$ cat config.mk
export PLATFORM = asap7
export DESIGN_NAME = bt656_rx
export DESIGN_NICKNAME = d
export VERILOG_FILES = /design/src/rtl/bt656_pkg.sv /design/src/rtl/bt656_xy_check.sv /design/src/rtl/bt656_rx.sv
export SDC_FILE = /design/constraint.sdc
export NUM_CORES = 1
export LEC_CHECK = 0
export BUFFER_PORTS_ARGS = -buffer_cell BUFx2_ASAP7_75t_R
export CORE_ASPECT_RATIO = 1.4
export CORE_MARGIN = 0.75
export CORE_UTILIZATION = 54
export CORNER = TC
export CTS_CLUSTER_DIAMETER = 8
export DETAILED_ROUTE_END_ITERATION = 12
export PLACE_DENSITY = 0.76
export SLEW_MARGIN = 15
export SYNTH_ARGS = -nofsm -noshare
export SYNTH_HDL_FRONTEND = slang
export SYNTH_SLANG_ARGS = --single-unit
$ cat constraint.sdc
# times in ps, capacitances in fF
create_clock -name i_SysClock -period 1050 [get_ports i_SysClock]
set_clock_uncertainty 15 [all_clocks]
set_input_delay 262.5 -clock i_SysClock [delete_from_list [all_inputs] [get_ports i_SysClock]]
set_output_delay 262.5 -clock i_SysClock [all_outputs]
set_load 2 [all_outputs]
$ cat src/rtl/bt656_pkg.sv
// rtl/bt656_pkg.sv - BT.656 constants, XY field positions and protection-bit helper.
// Shared between the BT.656 transmitter and receiver.
package bt656_pkg;

   localparam logic [7:0] PRE_FF = 8'hFF;
   localparam logic [7:0] PRE_00 = 8'h00;

   localparam int XY_ONE_BIT = 7;
   localparam int XY_F_BIT   = 6;
   localparam int XY_V_BIT   = 5;
   localparam int XY_H_BIT   = 4;

   localparam logic [7:0] BLANK_C = 8'h80;
   localparam logic [7:0] BLANK_Y = 8'h10;

   typedef enum logic [2:0] {
      ST_SEARCH,
      ST_GOT_FF,
      ST_GOT_00A,
      ST_GOT_00B,
      ST_ACTIVE
   } rx_state_t;

   // Protection bits P3..P0 carried in the low nibble of XY.
   function automatic logic [3:0] prot_bits(input logic f, input logic v, input logic h);
      return {v ^ h, f ^ h, f ^ v, f ^ v ^ h};
   endfunction

endpackage

$ cat src/rtl/bt656_xy_check.sv
// rtl/bt656_xy_check.sv - combinational XY decode and protection-bit validation.
module bt656_xy_check
   import bt656_pkg::*;
(
   input  logic [7:0] xy,
   output logic       valid,
   output logic       f,
   output logic       v,
   output logic       h
);

   assign f = xy[XY_F_BIT];
   assign v = xy[XY_V_BIT];
   assign h = xy[XY_H_BIT];

   assign valid = xy[XY_ONE_BIT] && (xy[3:0] == prot_bits(f, v, h));

endmodule

$ cat src/rtl/bt656_rx.sv
// rtl/bt656_rx.sv - BT.656 receiver: locks to FF 00 00 XY codes and emits Cb/Y0/Cr/Y1 pairs.
module bt656_rx
   import bt656_pkg::*;
#(
   parameter int HACT_BYTES = 1440,
   parameter int LINE_W     = 11,
   parameter int PIX_W      = 11
) (
   input  logic              i_SysClock,
   input  logic              i_Reset,
   input  logic              i_DataEn,
   input  logic [7:0]        i_Data,
   output logic [7:0]        o_Cb,
   output logic [7:0]        o_Y0,
   output logic [7:0]        o_Cr,
   output logic [7:0]        o_Y1,
   output logic              o_PairValid,
   output logic              o_Fsignal,
   output logic              o_Vsignal,
   output logic              o_Hsignal,
   output logic              o_EavPulse,
   output logic              o_SavPulse,
   output logic [LINE_W-1:0] o_LineCount,
   output logic [PIX_W-1:0]  o_PairCount,
   output logic              o_Locked,
   output logic              o_SyncError,
   output logic              o_LenError
);

   localparam logic [PIX_W-1:0]  HACT     = PIX_W'(HACT_BYTES);
   localparam logic [PIX_W-1:0]  BYTE_MAX = '1;
   localparam logic [LINE_W-1:0] LINE_MAX = '1;

   rx_state_t         state;
   rx_state_t         state_nx;
   logic              xy_valid;
   logic              xy_f;
   logic              xy_v;
   logic              xy_h;
   logic              xy_take;
   logic              act_take;
   logic              field_restart;
   logic [PIX_W-1:0]  byte_cnt;
   logic [7:0]        cb_hold;
   logic [7:0]        y0_hold;
   logic [7:0]        cr_hold;
   logic              last_eav;
   logic              sav_v0;

   bt656_xy_check u_xy_check (
      .xy    (i_Data),
      .valid (xy_valid),
      .f     (xy_f),
      .v     (xy_v),
      .h     (xy_h)
   );

   always_ff @(posedge i_SysClock or posedge i_Reset) begin
      if (i_Reset) begin
         state <= ST_SEARCH;
      end else begin
         state <= state_nx;
      end
   end

   always_comb begin
      state_nx = state;
      xy_take  = 1'b0;
      act_take = 1'b0;
      if (i_DataEn) begin
         case (state)
            ST_SEARCH: begin
               if (i_Data == PRE_FF) state_nx = ST_GOT_FF;
            end
            ST_GOT_FF: begin
               if (i_Data == PRE_00)      state_nx = ST_GOT_00A;
               else if (i_Data != PRE_FF) state_nx = ST_SEARCH;
            end
            ST_GOT_00A: begin
               if (i_Data == PRE_00)      state_nx = ST_GOT_00B;
               else if (i_Data == PRE_FF) state_nx = ST_GOT_FF;
               else                       state_nx = ST_SEARCH;
            end
            ST_GOT_00B: begin
               xy_take  = 1'b1;
               state_nx = (xy_valid && !xy_h && !xy_v) ? ST_ACTIVE : ST_SEARCH;
            end
            ST_ACTIVE: begin
               // FF can never be video data, so it always opens a new preamble.
               if (i_Data == PRE_FF) state_nx = ST_GOT_FF;
               else                  act_take = 1'b1;
            end
            default: state_nx = ST_SEARCH;
         endcase
      end
   end

   // A field starts when F changes, or when vertical blanking ends in field 1.
   assign field_restart = (xy_f != o_Fsignal) || (o_Vsignal && !xy_v && !xy_f);

   always_ff @(posedge i_SysClock or posedge i_Reset) begin
      if (i_Reset) begin
         o_Cb        <= '0;
         o_Y0        <= '0;
         o_Cr        <= '0;
         o_Y1        <= '0;
         o_PairValid <= 1'b0;
         o_Fsignal   <= 1'b0;
         o_Vsignal   <= 1'b1;
         o_Hsignal   <= 1'b1;
         o_EavPulse  <= 1'b0;
         o_SavPulse  <= 1'b0;
         o_LineCount <= '0;
         o_PairCount <= '0;
         o_Locked    <= 1'b0;
         o_SyncError <= 1'b0;
         o_LenError  <= 1'b0;
         byte_cnt    <= '0;
         cb_hold     <= '0;
         y0_hold     <= '0;
         cr_hold     <= '0;
         last_eav    <= 1'b0;
         sav_v0      <= 1'b0;
      end else begin
         o_PairValid <= 1'b0;
         o_EavPulse  <= 1'b0;
         o_SavPulse  <= 1'b0;
         o_SyncError <= 1'b0;
         o_LenError  <= 1'b0;

         if (xy_take) begin
            if (!xy_valid) begin
               o_SyncError <= 1'b1;
               o_Locked    <= 1'b0;
            end else begin
               o_Fsignal <= xy_f;
               o_Vsignal <= xy_v;
               o_Hsignal <= xy_h;
               if (xy_h) begin
                  o_EavPulse <= 1'b1;
                  last_eav   <= 1'b1;
                  sav_v0     <= 1'b0;
                  if (sav_v0 && (byte_cnt != HACT)) o_LenError <= 1'b1;
                  if (field_restart)                o_LineCount <= '0;
                  else if (o_LineCount != LINE_MAX) o_LineCount <= o_LineCount + LINE_W'(1);
               end else begin
                  o_SavPulse  <= 1'b1;
                  o_PairCount <= '0;
                  byte_cnt    <= '0;
                  sav_v0      <= !xy_v;
                  last_eav    <= 1'b0;
                  if (last_eav) o_Locked <= 1'b1;
               end
            end
         end

         if (act_take) begin
            if (byte_cnt != BYTE_MAX) byte_cnt <= byte_cnt + PIX_W'(1);
            if (byte_cnt < HACT) begin
               case (byte_cnt[1:0])
                  2'd0: cb_hold <= i_Data;
                  2'd1: y0_hold <= i_Data;
                  2'd2: cr_hold <= i_Data;
                  default: begin
                     o_Cb        <= cb_hold;
                     o_Y0        <= y0_hold;
                     o_Cr        <= cr_hold;
                     o_Y1        <= i_Data;
                     o_PairValid <= 1'b1;
                     o_PairCount <= o_PairCount + PIX_W'(1);
                  end
               endcase
            end
         end
      end
   end

endmodule

After elaboration in Yosys (flattened, before gate mapping)
Cells that the tools add are included.
- eq/ne operators: 17
- add/subtract/negate cells: 3
- shifts and indexed selects: 0
- $mul: 0
- divide/modulo/power cells: 0
- reductions and logical operators: 24
- bitwise operators: 5
- $lt $le $gt $ge: 1
- muxes and demuxes: 44
- operators with widths (operator ; count):
    11-bit two-way mux ; 13
    11-bit by 1-bit adder with 11-bit output, second input constant ; 3
    11-bit != test, second input constant ; 3
    1-bit two-way mux ; 25
    3-bit AND reduction ; 6
    3-bit two-way mux ; 4
    3-bit one-hot mux with 4 select lines ; 1
    11-bit < comparator, second input constant ; 1
    8-bit == test, second input constant ; 1
    8-bit logical NOT ; 1
    8-bit != test, second input constant ; 1
    3-bit by 2-bit == test with 1-bit output, second input constant ; 2
    1-bit logical AND ; 6
    4-bit == test ; 1
    2-bit by 1-bit != test with 1-bit output, second input constant ; 2
    4-bit AND reduction ; 1
    1-bit XOR ; 4
    3-bit by 1-bit == test with 1-bit output, second input constant ; 1
    3-bit == test, second input constant ; 1
    1-bit logical NOT ; 3
    3-bit logical NOT ; 1
    3-bit != test, second input constant ; 1
    3-bit OR reduction ; 1
    2-bit by 1-bit == test with 1-bit output, second input constant ; 1
    10 further kinds ; 10
- word-level logic and storage cells: 116
- bits in latches: 0
- RAM bits: 0
- register bits after elaboration: 103
- memories: 0
- ROM bits: 0
- output and inout bits: 63

Logic depth before layout (Yosys ltp)
Gate-level depths: netlist of the first run.
- depth in word-level cells: 9
- mapped depth: 9
- mapped depth without buffers: 6

Hierarchy
A second synthesis of the first run with hierarchy kept.
- cell total of the unflattened synthesis: 515
- area total of the unflattened synthesis: 75.831 um^2
- by module, submodules not included (module ; area each (um^2) ; sequential area each (um^2) ; times used ; cells each):
    bt656_rx ; 74.154 ; 39.045 ; 1 ; 501
    bt656_xy_check ; 1.677 ; 0.000 ; 1 ; 14

Worst setup path before layout of the first run
No wires, ideal clock.
- kind: input port to flip-flop
- start: input i_Data[0]
- end: register o_Y1[0]
- arrival: 512.1 ps
- slack: 504.0 ps
- required time: 1016.2 ps
- buffers on the path: 4
- stages: 9
- cell sequence: BUFx2 AND4x1 AO21x1 OR4x1 BUFx2 BUFx3 BUFx3 NAND2x1 OA21x2
- cells in the longest elaborated chain, start to end: 5
- ends and longest elaborated chain (what ; RTL line ; text):
    start, declared ; bt656_rx.sv:12 ; input logic [7:0] i_Data,
    8-bit == test ; bt656_rx.sv:90 ; if (i_Data == PRE_FF) state_nx = ST_GOT_FF;
    1-bit two-way mux ; bt656_rx.sv:90 ;
    1-bit two-way mux ; bt656_rx.sv:71 ; case (state)
    1-bit two-way mux ; bt656_rx.sv:70 ; if (i_DataEn) begin
    3-bit AND reduction (no source line) ; -- ;
    end signal, assigned ; bt656_rx.sv:168 ; o_Y1 <= i_Data;
    end, declared ; bt656_rx.sv:16 ; output logic [7:0] o_Y1,
Parallel ways exist; a longest one is shown, timed or not.
A chain may end at the register's enable or synchronous reset.

Final worst setup path of the first run
- start: input i_Data[4]
- end: register o_Y0[5]
- cells in the longest elaborated chain, start to end: 5
- ends and longest elaborated chain (what ; RTL line ; text):
    8-bit == test ; bt656_rx.sv:90 ;
    1-bit two-way mux ; bt656_rx.sv:90 ;
    1-bit two-way mux ; bt656_rx.sv:71 ;
    1-bit two-way mux ; bt656_rx.sv:70 ;
    3-bit AND reduction (no source line) ; -- ;
    end signal, assigned ; bt656_rx.sv:166 ; o_Y0 <= y0_hold;
    end, declared ; bt656_rx.sv:14 ; output logic [7:0] o_Y0,
Every way passes these cells.

==> flow_summary_export.csv, run 1 <==
group,metric,value,unit
outcome,status,"finished, final reports clean",
timing,finalCritPeriodShare,60.2,%
die,initial_core_util,55.4,%
grt,grt_pass1_vias,5276,
synthesis,synth_simple_gate_area_share,25.1,%
synthesis,synth_compound_area_share,16.1,%
synthesis,async_flop_share,100,%
setup_path,r2r_setup_slack,604,ps
final_layout,final_area,92.3,sq um
cts,clock_latency,65,ps
route,drt-m2-wl,505,um
timing,worst_pin_slew,231,ps
setup_path,crit_type,"input pin to flip-flop",
final_layout,drive_above_1_share,28.4,%
setup_path,path_max_fanout,27,
setup_path,regToRegEndpoint,"o_Y0[5]",
cts,cts_buffer_depth,2,
cts,cts_hold_buffers,0,
placed_design,placed_cells_incl_taps,809,
power,vdd_drop_max,0.00216,V
route,via_per_inst,6.73,
timing,setup_viol,0,
synthesis,synth_seq_cells,103,
final_layout,insertedDiodeCount,0,
synthesis,ys_types,36,
cts,cts_tree,"done",
timing,final.setup.tns,0,ps
timing,finalCriticalPeriod,632,ps
die,die_y,15.8,um
cts,post_cts.repair.setup_buffers,0,
setup_path,reg2reg_from,"state[0]",
timing,rsz0062_at_grt,"false",
timing,finalHoldViolations,0,
synthesis,synth_comb_area_leader,"simple AND/OR/NAND/NOR gates",
route,wl_per_cell,1.76,um
placed_design,place_hpwl,1.04,mm
power,finalPower,388,uW
setup_path,cp.required,1082,ps
setup_path,critical-path-max-stage-delay,112,ps
power,pwr_density_cell,4210,nW/um^2
cts,cts_root_buffer,"BUFx4",
timing,timing.final.ws_setup,418,ps
grt,grt_usage,9.82,%
route,highest_layer,"M5",
setup_path,cp.arrival,664,ps
final_layout,area_delta_synth_final,16.2,%
synthesis,synth-adder-area-share,0,%
setup_path,reg2reg_depth,7,
worst_hold_path,min_to,"sav_v0",
setup_path,cp-end-kind,"flip-flop",
die,core-area,143,sq um
setup_path,cp_common_cell,"BUFx16f",
placed_design,place_area,89.8,sq um
cts,clock_sinks,103,
setup_path,path_cells,"BUFx2 -> AND4x1 -> AO21x1 -> OR4x1 -> INVx2 -> BUFx16f -> BUFx16f -> NAND2x1 -> OA21x2",
final_layout,instances_no_fill,826,
placed_design,gp_congestion,0.553,
worst_hold_path,hold_start,"sav_v0",
synthesis,yosysWarnings,1,
worst_hold_path,min_path_type,"flip-flop to flip-flop",
final_layout,nets,729,
synthesis,synth_area,79.4,sq um
cts,path_clk_slew,26,ps
die,die_area,186,sq um
timing,slew_headroom,27.7,%
synthesis,synth-main-ff-cell,"DFFASRHQNx1",
placed_design,post-place-ws,282,ps
setup_path,crit_slowest_cell,"OR4x1",
synthesis,yosysSeqAreaShare,49.2,%
route,postRouteAntennaNets,0,
die,die_w,11.7,um
route,routed_wl,1.45,mm
route,vias,5559,
grt,grt_max_degree,63,
power,leakagePower,63.5,nW
placed_design,port_buffers,73,
grt,grt_overflow,0,
die,rows,52,
route,dr_wl_m3,782,um
cts,numCtsBuffers,9,
synthesis,syn_inst,561,
route,routed-wl-m4,127,um
job,maxCapViolations,0,
route,drc,0,
die,io_pins,74,
cts,post_cts_resized,0,
route,drt_iter0_drc,161,
route,firstDrtPassIters,4,
synthesis,syn_area_per_cell,0.142,sq um
timing,slew_viol_final,0,
synthesis,synth-xor-area-share,1.25,%
timing,fmax,1580,MHz
grt,grt_pass1_wl,2.42,mm
cts,cts_max_level,3,
setup_path,cp-start-kind,"input pin",
worst_hold_path,holdPathStages,1,
how the worst max path moves through the flow:
stage | start | to | slack (ps) | cells after the start
2_1_floorplan | i_Reset | o_Hsignal | 378 | 1
3_3_place_gp | i_Data[4] | o_Y0[5] | 295 | 7
3_5_place_dp | i_Data[4] | o_Cr[0] | 282 | 7
4_1_cts | i_Data[4] | o_Cr[0] | 352 | 7
5_1_grt | i_Data[4] | o_Y0[3] | 414 | 9
6_report | i_Data[4] | o_Y0[5] | 418 | 9
placed cells by master, fill, tap and decap left out, types with 2 or more instances in the layout:
cell / netlist / routed
XNOR2x2: 4 / 4
OR5x1: 9 / 9
OR2x2: 8 / 8
AOI21x1: 2 / 2
AND5x1: 6 / 6
AO21x2: 2 / 2
OA211x2: 5 / 5
BUFx16f: 0 / 2
TIEHIx1: 1 / 103
NOR3x1: 7 / 7
BUFx2: 26 / 74
NOR2x1: 21 / 21
OA21x2: 69 / 69
BUFx4: 0 / 9
AND2x2: 17 / 17
AO31x2: 4 / 4
DFFASRHQNx1: 103 / 103
INVx1: 92 / 91
AND4x1: 5 / 5
OR3x1: 31 / 31
NAND2x1: 66 / 66
XNOR2x1: 2 / 2
AO221x1: 7 / 7
AND3x1: 19 / 19
OR4x1: 20 / 20
AO32x1: 3 / 3
OAI21x1: 3 / 3
BUFx10: 0 / 2
AO21x1: 15 / 15
BUFx8: 0 / 2
power breakdown:
part	switching, mW	total [mW]	internal [mW]
combinational	0.0697	0.143	0.0728
clock	0.0363	0.0676	0.0314
sequential	0.0268	0.178	0.151
total	0.133	0.388	0.255
through the flow:
stage | hold WS (ps) | utilization (%)
finish | 41.8 | 64.4
global route | 44.1 | 64.4
CTS | 42.3 | 63.9
detailed placement | 43.4 | 62.7
global placement | 42.0 | 62.7
floorplan | 39.8 | -
kinds of logic (layout without fill, tap and decap cells):
family,after synthesis,count (layout)
AND/OR/NAND/NOR,211,211
buffers and inverters,125,184
AO/OA/AOI/OAI,115,115
flip-flops,103,103
XOR/XNOR,6,6
other,1,103
synthesized netlist by cell type (9+ instances only):
cell,count,area (sq um)
OR3x1,31,2.71
AND2x2,17,1.49
AO21x1,15,1.31
OR5x1,9,1.05
NAND2x1,66,5.77
DFFASRHQNx1,103,39.0
OR4x1,20,2.04
OA21x2,69,7.04
INVx1,92,4.02
AND3x1,19,1.66
NOR2x1,21,1.84
BUFx2,26,1.90
per-layer routing:
| metal | up-vias | GRT usage (%) |
|---|---|---|
| M1 | 2072 | - |
| M7 | - | 0 |
| M4 | 49 | 2.35 |
| M6 | 0 | 0 |
| M3 | 332 | 21.5 |
| M5 | 0 | 2.40 |
| M2 | 3106 | 21.7 |
area by class of cell:
cell class / count / area [sq um]
Clock buffer: 14 / 1.75
Fill cell: 768 / 51.0
Multi-Input combinational cell: 332 / 33.7
Inverter: 93 / 4.11
Tie cell: 103 / 4.51
Timing Repair Buffer: 76 / 6.05
Sequential cell: 103 / 39.0
Clock inverter: 1 / 0.102
Tap cell: 104 / 3.03
registers in the layout (all words and copies together) (netlist names), 3 cells and up:
| name | count |
|---|---|
| byte_cnt | 11 |
| cb_hold | 8 |
| cr_hold | 8 |
| o_Cb | 8 |
| o_Cr | 8 |
| o_LineCount | 11 |
| o_PairCount | 11 |
| o_Y0 | 8 |
| o_Y1 | 8 |
| state | 3 |
| y0_hold | 8 |
worst max-delay path, delay by kind of cell:
kind / cells / cell delay (ps)
and+or+nand+nor: 3 / 181
buffers and inverters: 4 / 143
AOI/OAI and AO/OA: 2 / 53
Note: power is estimated with default switching activity, not from simulation.
==> inputs of run 2 (changes only) <==
- CORE_UTILIZATION: 54 -> 53
- PLACE_DENSITY: 0.76 -> 0.78
- clock period: 1050 -> 565 ps (I/O delays scaled with it)
==> run 2 against run 1 <==
Die area rose by 1.7%. Worst setup slack worse by 290 ps. Global-route usage down 0.094 points. Combinational power grew 83%. Critical path depth fell by 1. Via count decreased by 0.52%. Clock power increased by 79%. Sequential share of layout area is essentially flat. Core utilization shrank 1.9 points. Power rose by 84%. Flip-flop and latch count is the same. Critical endpoint is now o_Y0[2].
==> flow_summary_export.csv, run 2 (synthesized netlist as in run 1, its figures left out) <==
group,metric,value,unit
route,routed_wl,1.47,mm
route,drc,0,
grt,grt_usage,9.73,%
setup_path,path_max_fanout,54,
route,postRouteAntennaNets,0,
placed_design,port_buffers,73,
cts,post_cts_resized,0,
final_layout,postLayoutCoreUtil,62.5,%
cts,cts_buffer_depth,2,
final_layout,instances_no_fill,829,
final_layout,layout_common_cells,"DFFASRHQNx1, TIEHIx1, INVx1",
route,via_per_inst,6.67,
timing,slew_headroom,35.7,%
final_layout,area_delta_synth_final,16.3,%
cts,post_cts.repair.setup_buffers,0,
worst_hold_path,min_path_type,"flip-flop to flip-flop",
worst_hold_path,hold_start,"sav_v0",
final_layout,insertedDiodeCount,0,
setup_path,crit_type,"input pin to flip-flop",
timing,fmax,2280,MHz
placed_design,placed_cells_incl_taps,813,
cts,clock_latency,67,ps
setup_path,critical-path-max-stage-delay,74,ps
setup_path,path_cells,"BUFx2 -> AND4x1 -> AO21x1 -> OR4x1 -> INVx2 -> BUFx6f -> NAND2x1 -> OA21x2",
route,drt_iter0_drc,155,
grt,grt_max_degree,66,
outcome,status,"finished, final reports clean",
timing,slew_viol_final,0,
power,vdd_drop_max,0.00371,V
cts,numCtsBuffers,9,
power,pwr_density_cell,7730,nW/um^2
die,core-area,148,sq um
grt,grt_pass1_vias,5126,
die,rows,53,
setup_path,cp.arrival,473,ps
power,leakagePower,62.2,nW
cts,cts_tree,"done",
final_layout,multi_input_area,33.7,sq um
final_layout,nets,729,
die,die_w,11.8,um
setup_path,cp_num_buf_inv,3,
placed_design,gp_congestion,0.588,
setup_path,worstSetupStartpoint,"i_Data[4]",
timing,finalHoldViolations,0,
timing,worst_pin_slew,206,ps
setup_path,cp.required,599,ps
grt,grt_pass1_wl,2.42,mm
route,wl_per_cell,1.77,um
setup_path,crit_slowest_cell,"OR4x1",
timing,finalCriticalPeriod,439,ps
cts,cts_hold_buffers,0,
setup_path,reg2reg_from,"state[0]",
timing,setup_viol,0,
die,io_pins,74,
final_layout,fillers,805,
setup_path,cp-end-kind,"flip-flop",
setup_path,cp-start-kind,"input pin",
cts,path_clk_slew,30,ps
cts,cts_max_level,3,
timing,final.setup.tns,0,ps
final_layout,top_regs,"byte_cnt (11), o_LineCount (11), o_PairCount (11)",
die,die_y,16.0,um
die,initial_core_util,53.8,%
route,firstDrtPassIters,4,
placed_design,place_hpwl,1.06,mm
setup_path,cp_top_family,"simple AND/OR/NAND/NOR gates",
die,die_area,189,sq um
final_layout,drive_above_1_share,28.5,%
timing,finalCritPeriodShare,77.7,%
timing,rsz0062_at_grt,"false",
final_layout,regArea,39.0,sq um
grt,grt_overflow,0,
cts,cts_root_buffer,"BUFx4",
job,maxCapViolations,0,
route,vias,5530,
cts,clock_sinks,103,
[run 2: cell types whose count changed in the layout (fill, tap and decap cells not counted), sizes merged]
| cell | before | now |
|---|---|---|
| CKINVDC | 0 | 2 |
| BUF | 90 | 86 |
| INV | 94 | 97 |
[run 2: worst paths after layout]
path | to | slack [ps] | cells past startpoint
hold / removal | sav_v0 | 43 | 1
min in group asynchronous | o_SavPulse | 95 | 2
setup reg to reg | o_Y0[3] | 171 | 6
max in group asynchronous | state[1] | 308 | 3
setup / recovery | o_Y0[2] | 126 | 8
hold reg to reg | sav_v0 | 43 | 1
[run 2: per-stage QoR]
stage                     setup slack, ps  power [mW]  hold WS (ps)  area, sq um
after detailed placement             60.4       0.599          44.5         90.1
final                                 126       0.714          42.6         92.3
after CTS                             133       0.716          43.0         92.3
after floorplan                      14.3       0.541          39.8         83.8
after global placement               65.5       0.595          41.2         90.1
after global routing                  121       0.739          44.9         92.3
[run 2: metal layers]
layer	vias to the layer above	GRT usage (%)	wire [um]
M1	2074	-	-
M2	3064	21.4	508
M3	338	20.9	788
M4	54	2.34	133
M5	0	2.80	40
M6	0	0	0
M7	-	0	0
[run 2: final cells by class]
type / count / area share (%)
Multi-Input combinational cell: 332 / 36.5
Inverter: 93 / 4.45
Clock inverter: 6 / 1.12
Tap cell: 106 / 3.35
Clock buffer: 10 / 1.22
Timing Repair Buffer: 76 / 6.18
Sequential cell: 103 / 42.3
Tie cell: 103 / 4.88
[run 2: worst reg2reg max path: cells and delay by family (launching register included)]
kind                   cells  stage delay [ps]
AND/OR/NAND/NOR            2              123
buffers and inverters      3               93
flip-flops                 1               83
AO/OA/AOI/OAI              1               64
[run 2: report_power, final]
part | switching (mW) | internal [mW] | leakage, nW
Sequential | 0.0493 | 0.281 | 18.1
Combinational | 0.130 | 0.133 | 42.0
Clock | 0.0782 | 0.0431 | 2.13
